**src/rtl/cpu_clock_pkg.sv**
```systemverilog
// Shared constants for the CPU clock controller: mode/rate encodings, default timing
// and the auto-divider terminal count helper.
package cpu_clock_pkg;

  localparam logic MODE_AUTO = 1'b0;
  localparam logic MODE_STEP = 1'b1;

  typedef enum logic [1:0] {
    RATE_1HZ  = 2'd0,
    RATE_4HZ  = 2'd1,
    RATE_16HZ = 2'd2,
    RATE_64HZ = 2'd3
  } rate_e;

  localparam int unsigned DEFAULT_DEBOUNCE_CYCLES = 280000;
  localparam int unsigned DEFAULT_AUTO_DIV        = 14000000;

  // Each rate step is 4x faster; a half-period that shifts down to zero clamps to wrap every cycle.
  function automatic int unsigned auto_terminal(int unsigned div, rate_e rate);
    logic [2:0]  shamt;
    int unsigned half;
    shamt = {rate, 1'b0};
    half  = div >> shamt;
    return (half == 0) ? 0 : half - 1;
  endfunction

endpackage

```
**src/rtl/cpu_clock_ctrl_if.sv**
```systemverilog
// Board-facing bundle of the CPU clock controller: raw keys/switches in, CPU controls out.
interface cpu_clock_ctrl_if;

  logic       key_step_n;
  logic       key_rst_n;
  logic       sw_modo;
  logic [1:0] sw_rate;
  logic       clk_auto;
  logic       bt_step;
  logic       bt_rst;
  logic       clk_cpu;
  logic       cpu_tick;
  logic       rst_cpu;

  modport master (
    output key_step_n, key_rst_n, sw_modo, sw_rate,
    input  clk_auto, bt_step, bt_rst, clk_cpu, cpu_tick, rst_cpu
  );

  modport slave (
    input  key_step_n, key_rst_n, sw_modo, sw_rate,
    output clk_auto, bt_step, bt_rst, clk_cpu, cpu_tick, rst_cpu
  );

endinterface

```
**src/rtl/key_debounce.sv**
```systemverilog
// Synchronizes one raw active-low key and accepts a level change only after it has held
// steady for DEBOUNCE_CYCLES consecutive samples.
module key_debounce #(
  parameter int unsigned DEBOUNCE_CYCLES = cpu_clock_pkg::DEFAULT_DEBOUNCE_CYCLES,
  parameter int unsigned DB_W            = 19
) (
  input  logic clk,
  input  logic rst,
  input  logic key_n,
  output logic pressed
);

  localparam logic [DB_W-1:0] CntLast = DB_W'(DEBOUNCE_CYCLES - 1);

  logic [1:0]      sync_q;
  logic            stable_q, stable_d;
  logic [DB_W-1:0] cnt_q, cnt_d;
  logic            sample;

  always_ff @(posedge clk) begin
    if (rst) begin
      sync_q   <= 2'b11;
      stable_q <= 1'b0;
      cnt_q    <= '0;
    end else begin
      sync_q   <= {sync_q[0], key_n};
      stable_q <= stable_d;
      cnt_q    <= cnt_d;
    end
  end

  assign sample = ~sync_q[1];

  always_comb begin
    stable_d = stable_q;
    cnt_d    = '0;
    if (sample != stable_q) begin
      if (cnt_q == CntLast) begin
        stable_d = ~stable_q;
      end else begin
        cnt_d = cnt_q + 1'b1;
      end
    end
  end

  assign pressed = stable_q;

endmodule

```
**src/rtl/cpu_clock_ctrl.sv**
```systemverilog
// Generates the processor clock/step/reset controls from the board clock, keys and switches;
// the selected CPU clock is registered so mode changes never glitch.
module cpu_clock_ctrl
  import cpu_clock_pkg::*;
#(
  parameter int unsigned DEBOUNCE_CYCLES = DEFAULT_DEBOUNCE_CYCLES,
  parameter int unsigned AUTO_DIV        = DEFAULT_AUTO_DIV,
  parameter int unsigned CNT_W           = 24,
  parameter int unsigned DB_W            = 19
) (
  input logic              clk,
  input logic              rst,
  cpu_clock_ctrl_if.slave  bus
);

  logic             bt_step, bt_rst;
  logic [1:0]       modo_q;
  rate_e            rate_s1_q, rate_s2_q;
  logic [CNT_W-1:0] cnt_q, cnt_d, term;
  logic             clk_auto_q, clk_auto_d;
  logic             clk_cpu_q, clk_cpu_d;
  logic             clk_cpu_dly_q;
  logic             tick_q;
  logic             rst_cpu_q;

  key_debounce #(
    .DEBOUNCE_CYCLES(DEBOUNCE_CYCLES),
    .DB_W           (DB_W)
  ) u_db_step (
    .clk    (clk),
    .rst    (rst),
    .key_n  (bus.key_step_n),
    .pressed(bt_step)
  );

  key_debounce #(
    .DEBOUNCE_CYCLES(DEBOUNCE_CYCLES),
    .DB_W           (DB_W)
  ) u_db_rst (
    .clk    (clk),
    .rst    (rst),
    .key_n  (bus.key_rst_n),
    .pressed(bt_rst)
  );

  always_ff @(posedge clk) begin
    if (rst) begin
      modo_q        <= 2'b00;
      rate_s1_q     <= RATE_1HZ;
      rate_s2_q     <= RATE_1HZ;
      cnt_q         <= '0;
      clk_auto_q    <= 1'b0;
      clk_cpu_q     <= 1'b0;
      clk_cpu_dly_q <= 1'b0;
      tick_q        <= 1'b0;
      rst_cpu_q     <= 1'b1;
    end else begin
      modo_q        <= {modo_q[0], bus.sw_modo};
      rate_s1_q     <= rate_e'(bus.sw_rate);
      rate_s2_q     <= rate_s1_q;
      cnt_q         <= cnt_d;
      clk_auto_q    <= clk_auto_d;
      clk_cpu_q     <= clk_cpu_d;
      clk_cpu_dly_q <= clk_cpu_q;
      tick_q        <= clk_cpu_q & ~clk_cpu_dly_q;
      rst_cpu_q     <= bt_rst;
    end
  end

  // Compare with >= so a switch to a faster rate wraps at once instead of counting to overflow.
  always_comb begin
    term       = CNT_W'(auto_terminal(AUTO_DIV, rate_s2_q));
    cnt_d      = cnt_q + 1'b1;
    clk_auto_d = clk_auto_q;
    if (cnt_q >= term) begin
      cnt_d      = '0;
      clk_auto_d = ~clk_auto_q;
    end
  end

  always_comb begin
    clk_cpu_d = (modo_q[1] == MODE_STEP) ? bt_step : clk_auto_q;
  end

  assign bus.clk_auto = clk_auto_q;
  assign bus.bt_step  = bt_step;
  assign bus.bt_rst   = bt_rst;
  assign bus.clk_cpu  = clk_cpu_q;
  assign bus.cpu_tick = tick_q;
  assign bus.rst_cpu  = rst_cpu_q;

endmodule

```
**src/flat_wrapper.sv**
```systemverilog
// flat-port wrapper written by rule: the top's interface ports become plain ports
module cpu_clock_ctrl_flat import cpu_clock_pkg::*;
#(
  parameter int unsigned DEBOUNCE_CYCLES = DEFAULT_DEBOUNCE_CYCLES,
  parameter int unsigned AUTO_DIV        = DEFAULT_AUTO_DIV,
  parameter int unsigned CNT_W           = 24,
  parameter int unsigned DB_W            = 19
)
  (clk, rst, bus_key_step_n, bus_key_rst_n, bus_sw_modo, bus_sw_rate, bus_clk_auto, bus_bt_step, bus_bt_rst, bus_clk_cpu, bus_cpu_tick, bus_rst_cpu);
  cpu_clock_ctrl_if bus_i ();
  input logic clk;
  input logic rst;
  input wire logic [$bits(bus_i.key_step_n)-1:0] bus_key_step_n;
  input wire logic [$bits(bus_i.key_rst_n)-1:0] bus_key_rst_n;
  input wire logic [$bits(bus_i.sw_modo)-1:0] bus_sw_modo;
  input wire logic [$bits(bus_i.sw_rate)-1:0] bus_sw_rate;
  output wire logic [$bits(bus_i.clk_auto)-1:0] bus_clk_auto;
  output wire logic [$bits(bus_i.bt_step)-1:0] bus_bt_step;
  output wire logic [$bits(bus_i.bt_rst)-1:0] bus_bt_rst;
  output wire logic [$bits(bus_i.clk_cpu)-1:0] bus_clk_cpu;
  output wire logic [$bits(bus_i.cpu_tick)-1:0] bus_cpu_tick;
  output wire logic [$bits(bus_i.rst_cpu)-1:0] bus_rst_cpu;
  assign bus_i.key_step_n = bus_key_step_n;
  assign bus_i.key_rst_n = bus_key_rst_n;
  assign bus_i.sw_modo = bus_sw_modo;
  assign bus_i.sw_rate = bus_sw_rate;
  assign bus_clk_auto = bus_i.clk_auto;
  assign bus_bt_step = bus_i.bt_step;
  assign bus_bt_rst = bus_i.bt_rst;
  assign bus_clk_cpu = bus_i.clk_cpu;
  assign bus_cpu_tick = bus_i.cpu_tick;
  assign bus_rst_cpu = bus_i.rst_cpu;
  cpu_clock_ctrl #(.DEBOUNCE_CYCLES(DEBOUNCE_CYCLES), .AUTO_DIV(AUTO_DIV), .CNT_W(CNT_W), .DB_W(DB_W)) u_core (.clk(clk), .rst(rst), .bus(bus_i));
endmodule
```
**config.mk**
```make
export PLATFORM = asap7
export DESIGN_NAME = cpu_clock_ctrl_flat
export DESIGN_NICKNAME = d
export VERILOG_FILES = /design/src/rtl/cpu_clock_pkg.sv /design/src/rtl/cpu_clock_ctrl_if.sv /design/src/rtl/key_debounce.sv /design/src/rtl/cpu_clock_ctrl.sv /design/src/flat_wrapper.sv
export SDC_FILE = /design/constraint.sdc
export NUM_CORES = 1
export LEC_CHECK = 0
export ABC_AREA = 1
export BUFFER_PORTS_ARGS = -buffer_cell BUFx2_ASAP7_75t_R
export CAP_MARGIN = 20
export CORE_UTILIZATION = 40
export CORNER = BC
export DETAILED_ROUTE_END_ITERATION = 12
export PLACE_DENSITY = 0.65
export SYNTH_ARGS = -nofsm -noshare
export SYNTH_HDL_FRONTEND = slang
export SYNTH_SLANG_ARGS = --single-unit
```
**constraint.sdc**
```tcl
# times in ps, capacitances in fF
create_clock -name clk -period 220 [get_ports clk]
set_input_delay 44 -clock clk [delete_from_list [all_inputs] [get_ports clk]]
set_output_delay 44 -clock clk [all_outputs]
set_load 1 [all_outputs]
```
**asap7_excerpts/config.mk**
```make
# From asap7/config.mk (excerpt)
# The design's config.mk overrides what is set with ?=.
export DONT_USE_CELLS          = *x1p*_ASAP7* *xp*_ASAP7*
export DONT_USE_CELLS          += SDF* ICG*
export MIN_ROUTING_LAYER       ?= M2
export MIN_CLK_ROUTING_LAYER   ?= M4
export MAX_ROUTING_LAYER       ?= M7
```
**asap7_excerpts/tech.lef**
```lef
# From asap7/lef/asap7_tech_1x_201209.lef (excerpt)
LAYER M2
  TYPE ROUTING ;
  DIRECTION HORIZONTAL ;
  WIDTH 0.018 ;
  PITCH 0.045 0.036 ;
END M2
LAYER M3
  TYPE ROUTING ;
  DIRECTION VERTICAL ;
  PITCH 0.036 ;
  WIDTH 0.018 ;
END M3
LAYER M4
  TYPE ROUTING ;
  DIRECTION HORIZONTAL ;
  PITCH 0.048 ;
  WIDTH 0.024 ;
END M4
LAYER M5
  TYPE ROUTING ;
  DIRECTION VERTICAL ;
  PITCH 0.048 ;
  WIDTH 0.024 ;
END M5
LAYER M6
  TYPE ROUTING ;
  DIRECTION HORIZONTAL ;
  PITCH 0.064 ;
  WIDTH 0.032 ;
END M6
LAYER M7
  TYPE ROUTING ;
  DIRECTION VERTICAL ;
  PITCH 0.064 ;
  WIDTH 0.032 ;
  TYPE ROUTING ;
  DIRECTION VERTICAL ;
END M7
# From asap7/lef/asap7sc7p5t_28_R_1x_220121a.lef (excerpt)
SITE asap7sc7p5t
  CLASS CORE ;
  SIZE 0.054 BY 0.270 ;
END asap7sc7p5t
```
**asap7_excerpts/setRC.tcl**
```tcl
# From asap7/setRC.tcl (excerpt)
# Resistance in kohm and capacitance in fF, per um of wire. Final timing uses extracted values instead.
set_layer_rc -layer M2 -resistance 4.62311E-02 -capacitance 1.84542E-01
set_layer_rc -layer M3 -resistance 3.63251E-02 -capacitance 1.53955E-01
set_layer_rc -layer M4 -resistance 2.03083E-02 -capacitance 1.89434E-01
set_layer_rc -layer M5 -resistance 1.93005E-02 -capacitance 1.71593E-01
set_layer_rc -layer M6 -resistance 1.18619E-02 -capacitance 1.76146E-01
set_layer_rc -layer M7 -resistance 1.25311E-02 -capacitance 1.47030E-01
set_wire_rc -signal -resistance 3.23151E-02 -capacitance 1.73323E-01
set_wire_rc -clock -resistance 5.13971E-02 -capacitance 1.44549E-01
```
**asap7_excerpts/cells.lib**
```liberty
/* An excerpt, not the whole library; the values are those that the flow read. It holds, for a
   selection of cell families, the type with the most instances after synthesis of the first run. It
   also covers part of the worst setup path after synthesis of the first run. Some of that path's
   arcs have their delay table, with only the index points near the path's slews and loads. Of an
   arc's conditions, only those that set its delay on the path are kept. Units and nominal
   conditions, the same in each file, are given once. Other cells, attributes and tables are
   omitted. */
/* asap7/lib/NLDM/asap7sc7p5t_INVBUF_RVT_FF_nldm_220122.lib.gz */
library (asap7sc7p5t_INVBUF_RVT_FF_nldm_211120) {
  delay_model : table_lookup;
  capacitive_load_unit (1,ff);
  leakage_power_unit : "1pW";
  time_unit : "1ps";
  voltage_unit : "1V";
  input_threshold_pct_fall : 50;
  input_threshold_pct_rise : 50;
  nom_temperature : 0;
  nom_voltage : 0.77;
  output_threshold_pct_fall : 50;
  output_threshold_pct_rise : 50;
  slew_lower_threshold_pct_fall : 10;
  slew_lower_threshold_pct_rise : 10;
  slew_upper_threshold_pct_fall : 90;
  slew_upper_threshold_pct_rise : 90;
  operating_conditions (PVT_0P77V_0C) {
    process : 1;
    temperature : 0;
    voltage : 0.77;
  }
  lu_table_template (delay_template_7x7_x1) {
    variable_1 : input_net_transition;
    variable_2 : total_output_net_capacitance;
  }
  cell (BUFx12f_ASAP7_75t_R) {
    area : 0.26244;
    pin (Y) {
      direction : output;
      function : "A";
      timing () {
        related_pin : "A";
        timing_sense : positive_unate;
        timing_type : combinational;
        cell_fall (delay_template_7x7_x1) {
          index_1 ("10, 20, 40, 80");
          index_2 ("5.76, 11.52, 23.04, 46.08");
          values ( \
            "13.8548, 15.603, 18.5397, 23.7199", \
            "16.8647, 18.6264, 21.5805, 26.7748", \
            "21.2243, 23.0763, 26.1282, 31.413", \
            "27.3667, 29.3252, 32.5475, 37.9913" \
          );
        }
      }
    }
    pin (A) {
      direction : input;
      capacitance : 2.60175;
    }
  }
  cell (INVx11_ASAP7_75t_R) {
    area : 0.18954;
    pin (Y) {
      direction : output;
      function : "!A";
      timing () {
        related_pin : "A";
        timing_sense : negative_unate;
        timing_type : combinational;
        cell_rise (delay_template_7x7_x1) {
          index_1 ("10, 20, 40");
          index_2 ("5.76, 11.52");
          values ( \
            "6.35074, 8.24101", \
            "8.11422, 10.6089", \
            "10.5706, 13.7726" \
          );
        }
      }
    }
    pin (A) {
      direction : input;
      capacitance : 7.03392;
    }
  }
  cell (INVx1_ASAP7_75t_R) {
    area : 0.04374;
    leakage_power () {
      value : 32.6162;
    }
    pin (Y) {
      direction : output;
      function : "!A";
    }
    pin (A) {
      direction : input;
      capacitance : 0.683716;
    }
  }
  cell (INVx3_ASAP7_75t_R) {
    area : 0.0729;
    pin (Y) {
      direction : output;
      function : "!A";
      timing () {
        related_pin : "A";
        timing_sense : negative_unate;
        timing_type : combinational;
        cell_fall (delay_template_7x7_x1) {
          index_1 ("10, 20, 40");
          index_2 ("1.44, 2.88");
          values ( \
            "4.88319, 6.47355", \
            "6.05869, 8.23703", \
            "7.5174, 10.3766" \
          );
        }
      }
    }
    pin (A) {
      direction : input;
      capacitance : 1.95945;
    }
  }
}
/* asap7/lib/NLDM/asap7sc7p5t_OA_RVT_FF_nldm_211120.lib.gz */
library (asap7sc7p5t_OA_RVT_FF_nldm_211120) {
  lu_table_template (delay_template_7x7_x1) {
    variable_1 : input_net_transition;
    variable_2 : total_output_net_capacitance;
  }
  cell (OAI21x1_ASAP7_75t_R) {
    area : 0.11664;
    pin (Y) {
      direction : output;
      function : "(!A1 * !A2) + (!B)";
      timing () {
        related_pin : "B";
        timing_sense : negative_unate;
        timing_type : combinational;
        when : "(!A1 * A2)";
        cell_fall (delay_template_7x7_x1) {
          index_1 ("10, 20");
          index_2 ("1.44, 2.88, 5.76");
          values ( \
            "9.36725, 12.2977, 18.1639", \
            "11.7389, 15.2334, 21.1872" \
          );
        }
      }
    }
    pin (A1) {
      direction : input;
      capacitance : 1.23921;
    }
    pin (A2) {
      direction : input;
      capacitance : 1.07892;
    }
    pin (B) {
      direction : input;
      capacitance : 1.37889;
    }
  }
}
/* asap7/lib/NLDM/asap7sc7p5t_SIMPLE_RVT_FF_nldm_211120.lib.gz */
library (asap7sc7p5t_SIMPLE_RVT_FF_nldm_250407) {
  lu_table_template (delay_template_7x7) {
    variable_1 : input_net_transition;
    variable_2 : total_output_net_capacitance;
  }
  cell (NAND2x2_ASAP7_75t_R) {
    area : 0.1458;
    pin (Y) {
      direction : output;
      function : "(!A) + (!B)";
      timing () {
        related_pin : "A";
        timing_sense : negative_unate;
        timing_type : combinational;
        cell_rise (delay_template_7x7) {
          index_1 ("10, 20, 40, 80");
          index_2 ("2.88, 5.76");
          values ( \
            "11.3785, 15.3199", \
            "14.6549, 18.7669", \
            "19.5022, 24.8643", \
            "26.5498, 33.5988" \
          );
        }
      }
    }
    pin (A) {
      direction : input;
      capacitance : 2.09909;
    }
    pin (B) {
      direction : input;
      capacitance : 2.22176;
    }
  }
  cell (NOR2x1_ASAP7_75t_R) {
    area : 0.08748;
    cell_leakage_power : 45.8729;
    leakage_power () {
      value : 45.8729;
    }
    pin (Y) {
      direction : output;
      function : "(!A * !B)";
    }
    pin (A) {
      direction : input;
      capacitance : 1.08944;
    }
    pin (B) {
      direction : input;
      capacitance : 1.10419;
    }
  }
  cell (NOR2x2_ASAP7_75t_R) {
    area : 0.1458;
    pin (Y) {
      direction : output;
      function : "(!A * !B)";
      timing () {
        related_pin : "A";
        timing_sense : negative_unate;
        timing_type : combinational;
        cell_rise (delay_template_7x7) {
          index_1 ("5, 10, 20, 40");
          index_2 ("1.44, 2.88");
          values ( \
            "6.8297, 8.7579", \
            "8.0315, 10.0268", \
            "9.58337, 11.9701", \
            "11.6661, 14.6001" \
          );
        }
      }
    }
    pin (A) {
      direction : input;
      capacitance : 2.10831;
    }
    pin (B) {
      direction : input;
      capacitance : 2.22658;
    }
  }
}
/* asap7/lib/NLDM/asap7sc7p5t_SEQ_RVT_FF_nldm_220123.lib */
library (asap7sc7p5t_SEQ_RVT_FF_nldm_220123) {
  lu_table_template (delay_template_7x7) {
    variable_1 : input_net_transition;
    variable_2 : total_output_net_capacitance;
  }
  cell (DFFHQNx1_ASAP7_75t_R) {
    area : 0.2916;
    leakage_power () {
      value : 150.698;
    }
    pin (QN) {
      direction : output;
      function : "IQN";
      timing () {
        related_pin : "CLK";
        timing_sense : non_unate;
        timing_type : rising_edge;
        cell_fall (delay_template_7x7) {
          index_1 ("5, 10, 20");
          index_2 ("2.88, 5.76");
          values ( \
            "41.5655, 50.4255", \
            "43.095, 51.954", \
            "45.8049, 54.6668" \
          );
        }
      }
    }
    pin (CLK) {
      direction : input;
      capacitance : 0.52201;
    }
    pin (D) {
      direction : input;
      capacitance : 0.62135;
    }
    ff (IQN,IQNN) {
      clocked_on : "CLK";
      next_state : "!D";
    }
  }
}
```
-- The excerpt's cells in the synthesized netlist of the first run
- instances and area (library cell ; number ; total area (um^2)):
    DFFHQNx1 ; 79 ; 23.036
    INVx1 ; 79 ; 3.455
    NOR2x1 ; 53 ; 4.636
    NOR2x2 ; 30 ; 4.374
    OAI21x1 ; 26 ; 3.033
    NAND2x2 ; 14 ; 2.041
    BUFx12f ; 4 ; 1.050
    INVx11 ; 1 ; 0.190
    INVx3 ; 1 ; 0.073
    other types (26) ; 205 ; 22.162
    all cells ; 492 ; 64.050

-- Slew, load and delay along the worst setup path after synthesis of the first run
No wires, ideal clock.
- path type: register to register
- launch clock arrival: 0.0 ps
- arc by arc (library cell ; arc ; edges ; input slew (ps) ; fanout ; load capacitance (fF) ; cell delay (ps) ; arrival at the output (ps)):
    DFFHQNx1 ; CLK->QN ; rise->fall ; 0.0 ; 2 ; 3.70 ; 42.6 ; 42.6
    BUFx12f ; A->Y ; fall->fall ; 28.6 ; 10 ; 21.41 ; 23.1 ; 65.7
    INVx11 ; A->Y ; fall->rise ; 14.8 ; 4 ; 6.43 ; 7.5 ; 73.1
    NOR2x2 ; B->Y ; rise->fall ; 8.3 ; 4 ; 4.99 ; 11.3 ; 84.4
    NAND2x2 ; B->Y ; fall->rise ; 18.0 ; 1 ; 1.38 ; 9.6 ; 94.0
    OAI21x1 ; B->Y ; rise->fall ; 12.5 ; 2 ; 3.13 ; 13.5 ; 107.5
    NAND2x2 ; A->Y ; fall->rise ; 20.2 ; 2 ; 3.01 ; 14.9 ; 122.4
    INVx3 ; A->Y ; rise->fall ; 16.8 ; 1 ; 2.22 ; 6.8 ; 129.2
    NAND2x2 ; B->Y ; fall->rise ; 7.9 ; 2 ; 3.47 ; 10.2 ; 139.4
    NOR2x2 ; B->Y ; rise->fall ; 16.6 ; 1 ; 2.04 ; 9.3 ; 148.7
    NAND2x2 ; A->Y ; fall->rise ; 10.9 ; 3 ; 4.95 ; 14.5 ; 163.2
    NAND3x2 ; A->Y ; rise->fall ; 20.4 ; 5 ; 8.46 ; 17.1 ; 180.3
    BUFx12f ; A->Y ; fall->fall ; 27.6 ; 10 ; 21.88 ; 23.0 ; 203.3
    NOR2x2 ; A->Y ; fall->rise ; 15.0 ; 1 ; 0.62 ; 7.6 ; 210.9
- arrival: 210.9 ps
- required time: 204.7 ps
- path slack: -6.2 ps

==> results of run 1 <==
-- area by class of cell --
| class | count | area (µm²) | share of cell area |
|---|---|---|---|
| Multi-Input combinational cell | 320 | 35.7 | 0.486 |
| Sequential cell | 79 | 23.0 | 0.314 |
| Timing Repair Buffer | 70 | 6.47 | 0.0882 |
| Inverter | 85 | 4.04 | 0.0550 |
| Tap cell | 92 | 2.68 | 0.0366 |
| Clock buffer | 13 | 1.30 | 0.0177 |
| Clock inverter | 2 | 0.190 | 0.00258 |
-- state kept, by name (all words and copies together), names as in the netlist, 2 cells and up --
signal                   count
u_core.rate_s1_q             2
u_core.modo_q                2
u_core.rate_s2_q             2
u_core.u_db_step.sync_q      2
u_core.u_db_rst.cnt_q       19
u_core.cnt_q                24
u_core.u_db_step.cnt_q      19
u_core.u_db_rst.sync_q       2
-- worst paths after layout --
check	startpoint	cells after the start	end
hold reg to reg	u_core.rate_s1_q[0]	1	u_core.rate_s2_q[0]
setup reg to reg	u_core.rate_s2_q[0]	13	u_core.cnt_q[15]
setup / recovery	u_core.rate_s2_q[0]	13	u_core.cnt_q[15]
hold / removal	bus_sw_rate[1]	2	u_core.rate_s1_q[1]
-- cells by family after synthesis --
logic type,share of synthesized area
AOI/OAI and AO/OA,0.120
DFF,0.360
buffers and inverters,0.0845
and+or+nand+nor,0.370
xor gates and xnor gates,0.0653
-- power groups by stage --
| stage | clock (mW) | combinational [mW] | sequential (mW) |
|---|---|---|---|
| final | 0.328 | 0.0655 | 0.549 |
| after global routing | 0.351 | 0.0682 | 0.549 |
| after CTS | 0.335 | 0.0638 | 0.549 |
| after detailed placement | 0 | 0.0633 | 0.570 |
| after global placement | 0 | 0.0628 | 0.570 |
| after floorplan | 0 | 0.0498 | 0.570 |
-- critical path, cell delays in order, from the launching register on --
cell	delay (ps)
DFFHQNx1	48
BUFx6f	24
INVx11	8
NOR2x2	11
NAND2x2	10
OAI21x1	14
NAND2x2	14
INVx3	7
NAND2x2	10
NOR2x2	10
NAND2x2	12
NAND3x2	14
BUFx6f	22
NOR2x2	8
-- cells in the final DEF (no fill, tap or decap), types with 4 or more instances in the layout --
| cell type | n |
|---|---|
| AOI21x1 | 23 |
| NOR2x1 | 52 |
| AND2x2 | 11 |
| OA21x2 | 9 |
| BUFx6f | 6 |
| NOR2x2 | 31 |
| BUFx3 | 51 |
| NAND2x1 | 51 |
| BUFx4 | 9 |
| OR4x1 | 4 |
| OR2x2 | 5 |
| XOR2x2 | 22 |
| AND3x1 | 32 |
| NAND2x2 | 14 |
| AO21x1 | 6 |
| OAI21x1 | 26 |
| INVx1 | 79 |
| BUFx2 | 14 |
| DFFHQNx1 | 79 |
| AND4x1 | 8 |
| NAND3x1 | 8 |
-- layer usage --
| metal | global-route usage | share of wire | vias up |
|---|---|---|---|
| M7 | 0 | 0 | - |
| M6 | 0 | 0 | 0 |
| M4 | 0.0182 | 0.047 | 21 |
| M1 | - | - | 1676 |
| M3 | 0.112 | 0.50 | 72 |
| M5 | 0.0169 | 0.016 | 0 |
| M2 | 0.130 | 0.44 | 2050 |
-- what timing repair did --
item,CTS,global route
endpoints found under the setup margin,21,26
setup buffers,0,5
cloned,0,0
gates resized for setup,2,3
pin swaps,2,10
-- per-stage QoR --
stage | setup slack, ps | setup TNS, ps | hold WS (ps) | cell area [µm²]
2_1_floorplan | -4.03 | -70.9 | 30.4 | 64.0
3_3_place_gp | -7.08 | -114 | 30.6 | 71.2
3_5_place_dp | -9.48 | -159 | 30.8 | 71.2
4_1_cts | -6.90 | -92.5 | 4.89 | 72.7
5_1_grt | -15.6 | -301 | 3.25 | 73.4
6_report | -8.10 | -117 | 7.18 | 73.4
==> impl_metrics.ini, run 1 <==
[synth]
area_leader_netlist = DFFHQNx1
main_synth_ff_type = DFFHQNx1
yosys-top-cells-area = DFFHQNx1 36%, NOR2x1 7.2%, NAND2x1 7.0%
avgSynthCellArea_um2 = 0.130
post_synth_num_cell_types = 35
mappedNetlistArea_um2 = 64.1
synth.cells.most_frequent = 79 x DFFHQNx1, 79 x INVx1, 53 x NOR2x1
synth_top_cell_area_share = 0.360
synth-async-reset-ratio = 0
synth-warning-count = 1
syn_inst = 492
syn-num-nets = 499
synth.ff_latch_count = 79
synth.yosys.seq_area_share = 0.360

[clocking]
path_clk_slew_ps = 18
clock_sinks = 79
clock_latency_reported_for_the_late_side_of_the_worst_skew_pair_ps = 48
post_cts_hold_buffer_count = 0
clk_root_buffer_cell = BUFx4
cts_made_buffers = 9
cts_htree_levels = 3
ctsLongestPathBuffers = 2
tritoncts_clock_tree = done

[drt]
wl_m4_um = 43
drc_errors = 0
drtPass1Iterations = 2
vias_per_cell = 5.78
dr_total_vias = 3819
routed-wl-m3_um = 458
m2_length_um = 403
drt_iter0_markers = 58
ant_nets = 0
finalWirelength_um = 921
avgRoutedWirePerCell_um = 1.39

[final_layout]
core_util_final = 0.470
finish.net_count = 572
fillCellCount = 760
num_antenna_cells = 0
post_route_cells_drive_above_1_share = 0.337
areaGrowthSynthToFinish_pct = 14.6
finished_layout_cells = 661

[global_route]
first_global_vias = 3700
grt_pass1_wl_um = 1580
grt_usage = 0.0570
grt_max_degree = 13
overflow = 0

[placement]
post-dp-hpwl_um = 743
gpl.final_weighted_congestion = 0.520
port_buffers = 12
post-place-cells = 641

[critical_path]
worst-setup-path-type = register to register
critical_path.startpoint_type = register
endpoint_kind = register
timing.reg2reg.setup_slack_ps = -8
timing.critical_path.arrival_ps = 268
critical_path.max_fanout = 8
crit_required_ps = 260

[run]
cap_viol_max_count = 0

[die]
row_count = 46
floorplan.die_area_um2 = 215
core-area_um2 = 156
io_pins = 13
start_util = 0.410
floorplan.die.height_um = 14.7
die_width_um = 14.7

[timing]
slew_headroom = 0.859
setup_viol_count_final = 21
min_period_ps = 228
worst_slack_ps = -8.10
min_period_over_period = 1.04
fmax_ghz = 4.38
tightest_slew_ps = 45.0
final_number_of_hold_violating_endpoints = 0
grt_setup_unrepaired = true
finClkSkew_ps = 2.89
final_max_slew_violation_count = 0

[pwr]
power.leakage_nw = 48.7
clock_power_share = 0.348
fin_total_pwr_uw = 943
pwr-share-comb = 0.070
cellPowerDensity_nw_per_um2 = 12800
internal_power_uw = 712
max-vdd-ir-drop_mv = 3.28
power.net_switching_uw = 230
power.sequential.fraction = 0.583
p_sw_frac = 0.244

[run_status]
failed_checks = negative setup slack
run_status = finished, violations left

[hold_path]
min-delay-path-class = input pin to register
(Power assumes the default switching activity.)
==> inputs of run 2 (changes only) <==
--- a/config.mk
+++ b/config.mk
@@ -11,7 +11,7 @@
 export CORE_UTILIZATION = 40
 export CORNER = BC
 export DETAILED_ROUTE_END_ITERATION = 12
-export PLACE_DENSITY = 0.65
+export PLACE_DENSITY = 0.63
 export SYNTH_ARGS = -nofsm -noshare
 export SYNTH_HDL_FRONTEND = slang
 export SYNTH_SLANG_ARGS = --single-unit
==> constraint.sdc (replaced) <==
# times in ps, capacitances in fF
create_clock -name clk -period 250 [get_ports clk]
set_input_delay 50 -clock clk [delete_from_list [all_inputs] [get_ports clk]]
set_output_delay 50 -clock clk [all_outputs]
set_load 1 [all_outputs]
==> run 2 against run 1 <==
Compared with the run above:
- the run now ends clean
- wire length is 2.8% lower
- critical endpoint is now u_core.cnt_q[14]
- largest cell class unchanged
- worst hold slack better by 2.9 ps
- design area is 3.2% lower
- clock power is 28% higher
- flip-flop and latch count stayed put
- critical path depth stayed put
==> impl_metrics.ini, run 2 (synthesis results as in run 1) <==
[final_layout]
post_route_cells_drive_above_1_share = 0.291
regArea_um2 = 23.0
layout.cells.most_common_list = 79 x INVx1, 79 x DFFHQNx1, 53 x NOR2x1, 51 x NAND2x1, 32 x AND3x1
multiInputGateArea_um2 = 35.6
largest_register_ff_count = 24
areaGrowthSynthToFinish_pct = 10.9
fillCellCount = 769
reg_top3 = u_core.cnt_q (24), u_core.u_db_rst.cnt_q (19), u_core.u_db_step.cnt_q (19)
finish.net_count = 535
num_antenna_cells = 0
largest-register = u_core.cnt_q

[hold_path]
min-delay-path-class = input pin to register

[pwr]
cellPowerDensity_nw_per_um2 = 13400
max-vdd-ir-drop_mv = 3.70
power.leakage_nw = 44.8

[critical_path]
timing.critical_path.arrival_ps = 278
critical_path.startpoint_type = register
worst-setup-path-type = register to register
critical_path.max_fanout = 7
crit_required_ps = 291
endpoint_kind = register

[drt]
ant_nets = 0
drc_errors = 0
finalWirelength_um = 895
drtPass1Iterations = 2
avgRoutedWirePerCell_um = 1.43
dr_total_vias = 3602
vias_per_cell = 5.76
drt_iter0_markers = 60

[timing]
final_number_of_hold_violating_endpoints = 0
min_period_ps = 237
slew_headroom = 0.861
fmax_ghz = 4.22
grt_setup_unrepaired = false
min_period_over_period = 0.948
tightest_slew_ps = 44.4
setup_viol_count_final = 0
final_max_slew_violation_count = 0
hold-worst-slack_ps = 10.1
finClkSkew_ps = 3.79
setup-tns-final_ps = 0

[clocking]
clk_root_buffer_cell = BUFx4
post_cts.resized_instances = 0
cts_htree_levels = 3
tritoncts_clock_tree = done
path_clk_slew_ps = 22
cts_made_buffers = 9
clock_sinks = 79
clock_latency_reported_for_the_late_side_of_the_worst_skew_pair_ps = 49
ctsLongestPathBuffers = 2

[placement]
port_buffers = 12
gpl.final_weighted_congestion = 0.526
post-dp-hpwl_um = 726

[die]
floorplan.die.height_um = 14.7
core-area_um2 = 156
floorplan.die_area_um2 = 215
die_width_um = 14.7
row_count = 46
start_util = 0.410
io_pins = 13

[global_route]
grt_max_degree = 17
grt_pass1_wl_um = 1570
first_global_vias = 3665
overflow = 0
grt_usage = 0.0566

[run]
cap_viol_max_count = 0

[run_status]
run_status = finished, final reports clean
## run 2: changes by cell type in the layout (fill, tap and decap cells not counted)
cell	before	now
INVx8	1	3
BUFx12f	1	0
BUFx4f	2	0
BUFx3	51	14
BUFx2	14	13
CKINVDCx5p33	0	1
BUFx24	0	2
NOR2x2	31	30
NOR2x1	52	53
## run 2: area by class of cell
class,count,share of cell area
timing repair buffer,33,0.0429
clock buffer,11,0.0253
inverter,85,0.0569
multi-input combinational,320,0.501
clock inverter,5,0.0113
sequential,79,0.324
tap,92,0.0378
## run 2: path summary, 6_finish.rpt
path                             startpoint                         to  cells past startpoint  slack (ps)
setup reg to reg        u_core.rate_s2_q[0]           u_core.cnt_q[14]                     13          13
hold / removal                  bus_sw_modo           u_core.modo_q[0]                      2          10
setup / recovery        u_core.rate_s2_q[0]           u_core.cnt_q[14]                     13          13
hold reg to reg   u_core.u_db_rst.sync_q[0]  u_core.u_db_rst.sync_q[1]                      1          31
## run 2: repair_timing
action	in CTS	in global routing
setup buffers	0	5
endpoints found under the hold margin	0	0
hold buffers	0	0
setup endpoints to repair	0	18
## run 2: report_power, final
part	internal [mW]	switching, mW	total (mW)
combinational	0.0209	0.0290	0.0499
sequential	0.478	0.00493	0.482
clock	0.212	0.208	0.420
## run 2: worst max-delay path: stages, from the launching register on
cell and delay, ps:
DFFHQNx1 47, BUFx6f 23, INVx11 8, NOR2x2 12, NAND2x2 11, OAI21x1 14, NAND2x2 15, INVx3 7
NAND2x2 10, NOR2x2 9, NAND2x2 14, NAND3x2 18, BUFx6f 24, NOR2x2 8
## run 2: through the flow
stage	worst slack [ps]	total power [mW]	area, µm²	util	instances
global placement	7.45	0.550	67.9	0.435	603
CTS	6.19	0.956	70.5	0.451	619
detailed placement	5.23	0.550	67.9	0.435	603
floorplan	23.8	0.546	64.0	-	492
global route	4.14	0.974	71.0	0.454	625
finish	13.0	0.953	71.0	0.454	625
## run 2: per-layer routing
metal,GRT usage,up-vias,wire [µm]
M3,0.116,70,461
M1,-,1603,-
M4,0.0164,21,36
M2,0.123,1908,378
M5,0.0190,0,19
M6,0,0,0
M7,0,-,0
==> inputs of run 3 (changes only) <==
--- a/config.mk
+++ b/config.mk
@@ -8,6 +8,7 @@
 export ABC_AREA = 1
 export BUFFER_PORTS_ARGS = -buffer_cell BUFx2_ASAP7_75t_R
 export CAP_MARGIN = 20
+export CORE_ASPECT_RATIO = 1.25
 export CORE_UTILIZATION = 40
 export CORNER = BC
 export DETAILED_ROUTE_END_ITERATION = 12
==> run 3 against run 2 <==
Compared with the run above:
- critical path depth shrank 2
- first-iteration DRC count shrank 8.3%
- sequential power is essentially flat
- design area shrank 0.90%
- count of clock-buffer cells in the layout grew 3
- highest routed layer unchanged
- total power shrank 1.3%
- critical endpoint is now u_core.cnt_q[5]
- critical path type unchanged
- worst setup slack gained 0.38 ps
- maximum frequency grew 0.16%
==> impl_metrics.ini, run 3 (synthesis results as in run 1) <==
[final_layout]
finish.instance_area_um2 = 70.4
reg_top3 = u_core.cnt_q (24), u_core.u_db_rst.cnt_q (19), u_core.u_db_step.cnt_q (19)
finish.net_count = 527
areaGrowthSynthToFinish_pct = 9.86
largest_register_ff_count = 24
num_antenna_cells = 0
core_util_final = 0.444
fillCellCount = 797
post_route_cells_drive_above_1_share = 0.280
multiInputGateArea_um2 = 35.6
finished_layout_cells = 629
largest-register = u_core.cnt_q
layout.cells.most_common_list = 79 x INVx1, 79 x DFFHQNx1, 53 x NOR2x1, 51 x NAND2x1, 32 x AND3x1
regArea_um2 = 23.0

[placement]
post-place-cells = 612
place_worst_setup_slack_ps = 7.38
dpl_cell_area_um2 = 67.9
gpl.final_weighted_congestion = 0.532
port_buffers = 12
post-dp-hpwl_um = 730

[global_route]
overflow = 0
grt_max_degree = 15
first_global_vias = 3708
grt_usage = 0.0547
grt_pass1_wl_um = 1560

[critical_path]
crit_required_ps = 289
path_depth = 11
critPathSlowestCell = DFFHQNx1
worst-setup-path-type = register to register
critical_path.startpoint_type = register
endpoint_kind = register
timing.critical_path.buf_inv = 3
path_cells = BUFx6f > NAND2x2 > OAI21x1 > NAND2x1 > INVx1 > NAND2x1 > OAI21x1 > AOI21x1 > NAND3x2 > BUFx6f > NOR2x2
critical_path.max_fanout = 14
timing.critical_path.arrival_ps = 276
r2r.worst_path.cells = 11
critPathMaxStageDelay_ps = 44
critical_path.top_delay_family = simple AND/OR/NAND/NOR gates

[timing]
setup-tns-final_ps = 0
min_period_ps = 237
final_max_slew_violation_count = 0
min_period_over_period = 0.947
setup_viol_count_final = 0
worst_slack_ps = 13.4
slew_headroom = 0.845
finClkSkew_ps = 4.33
tightest_slew_ps = 49.6
grt_setup_unrepaired = false
final_number_of_hold_violating_endpoints = 0
hold-worst-slack_ps = 11.1
fmax_ghz = 4.23

[drt]
drtPass1Iterations = 3
avgRoutedWirePerCell_um = 1.40
finalWirelength_um = 881
ant_nets = 0
drt_iter0_markers = 55
dr_total_vias = 3567
drc_errors = 0
vias_per_cell = 5.67

[hold_path]
worstHoldPathCells = 2
min-delay-path-class = input pin to register

[clocking]
clk_root_buffer_cell = BUFx4
path_clk_slew_ps = 19
tritoncts_clock_tree = done
post_cts.resized_instances = 0
cts_made_buffers = 9
clock_latency_reported_for_the_late_side_of_the_worst_skew_pair_ps = 49
cts_htree_levels = 3
ctsLongestPathBuffers = 2
clock_sinks = 79

[die]
io_pins = 13
start_util = 0.404
row_count = 52
floorplan.die.height_um = 16.1
floorplan.die_area_um2 = 215
die_width_um = 13.3
core-area_um2 = 158

[pwr]
fin_total_pwr_uw = 940
cellPowerDensity_nw_per_um2 = 13400
max-vdd-ir-drop_mv = 5.61
power.leakage_nw = 43.7

[run_status]
run_status = finished, final reports clean

[run]
cap_viol_max_count = 0
[run 3: final timing paths]
path | start | end | slack [ps]
setup / recovery | u_core.rate_s2_q[1] | u_core.cnt_q[5] | 13
hold / removal | bus_sw_rate[1] | u_core.rate_s1_q[1] | 11
setup reg to reg | u_core.rate_s2_q[1] | u_core.cnt_q[5] | 13
hold reg to reg | u_core.u_db_step.sync_q[0] | u_core.u_db_step.sync_q[1] | 31
[run 3: final cells by class]
| type | count | share of cell area |
|---|---|---|
| Timing Repair Buffer | 25 | 0.0327 |
| Clock inverter | 2 | 0.00249 |
| Clock buffer | 14 | 0.0309 |
| Sequential cell | 79 | 0.327 |
| Tap cell | 104 | 0.0431 |
| Inverter | 85 | 0.0574 |
| Multi-Input combinational cell | 320 | 0.506 |
[run 3: timing repair]
action                     4_1_cts  5_1_grt
setup buffers                    0        1
setup endpoints to repair        0       14
hold buffers                     0        0
[run 3: metal layers]
layer  routed length (µm)  GRT usage
M7                      0          0
M5                     16     0.0157
M4                     33     0.0175
M6                      0          0
M3                    491      0.122
M2                    341      0.109
[run 3: power by group]
part	leakage [nW]	total (mW)	switching [mW]	internal, mW
Clock	2.04	0.408	0.174	0.234
Combinational	28.8	0.0484	0.0290	0.0194
Sequential	12.9	0.483	0.00488	0.479
Total	43.7	0.940	0.208	0.732
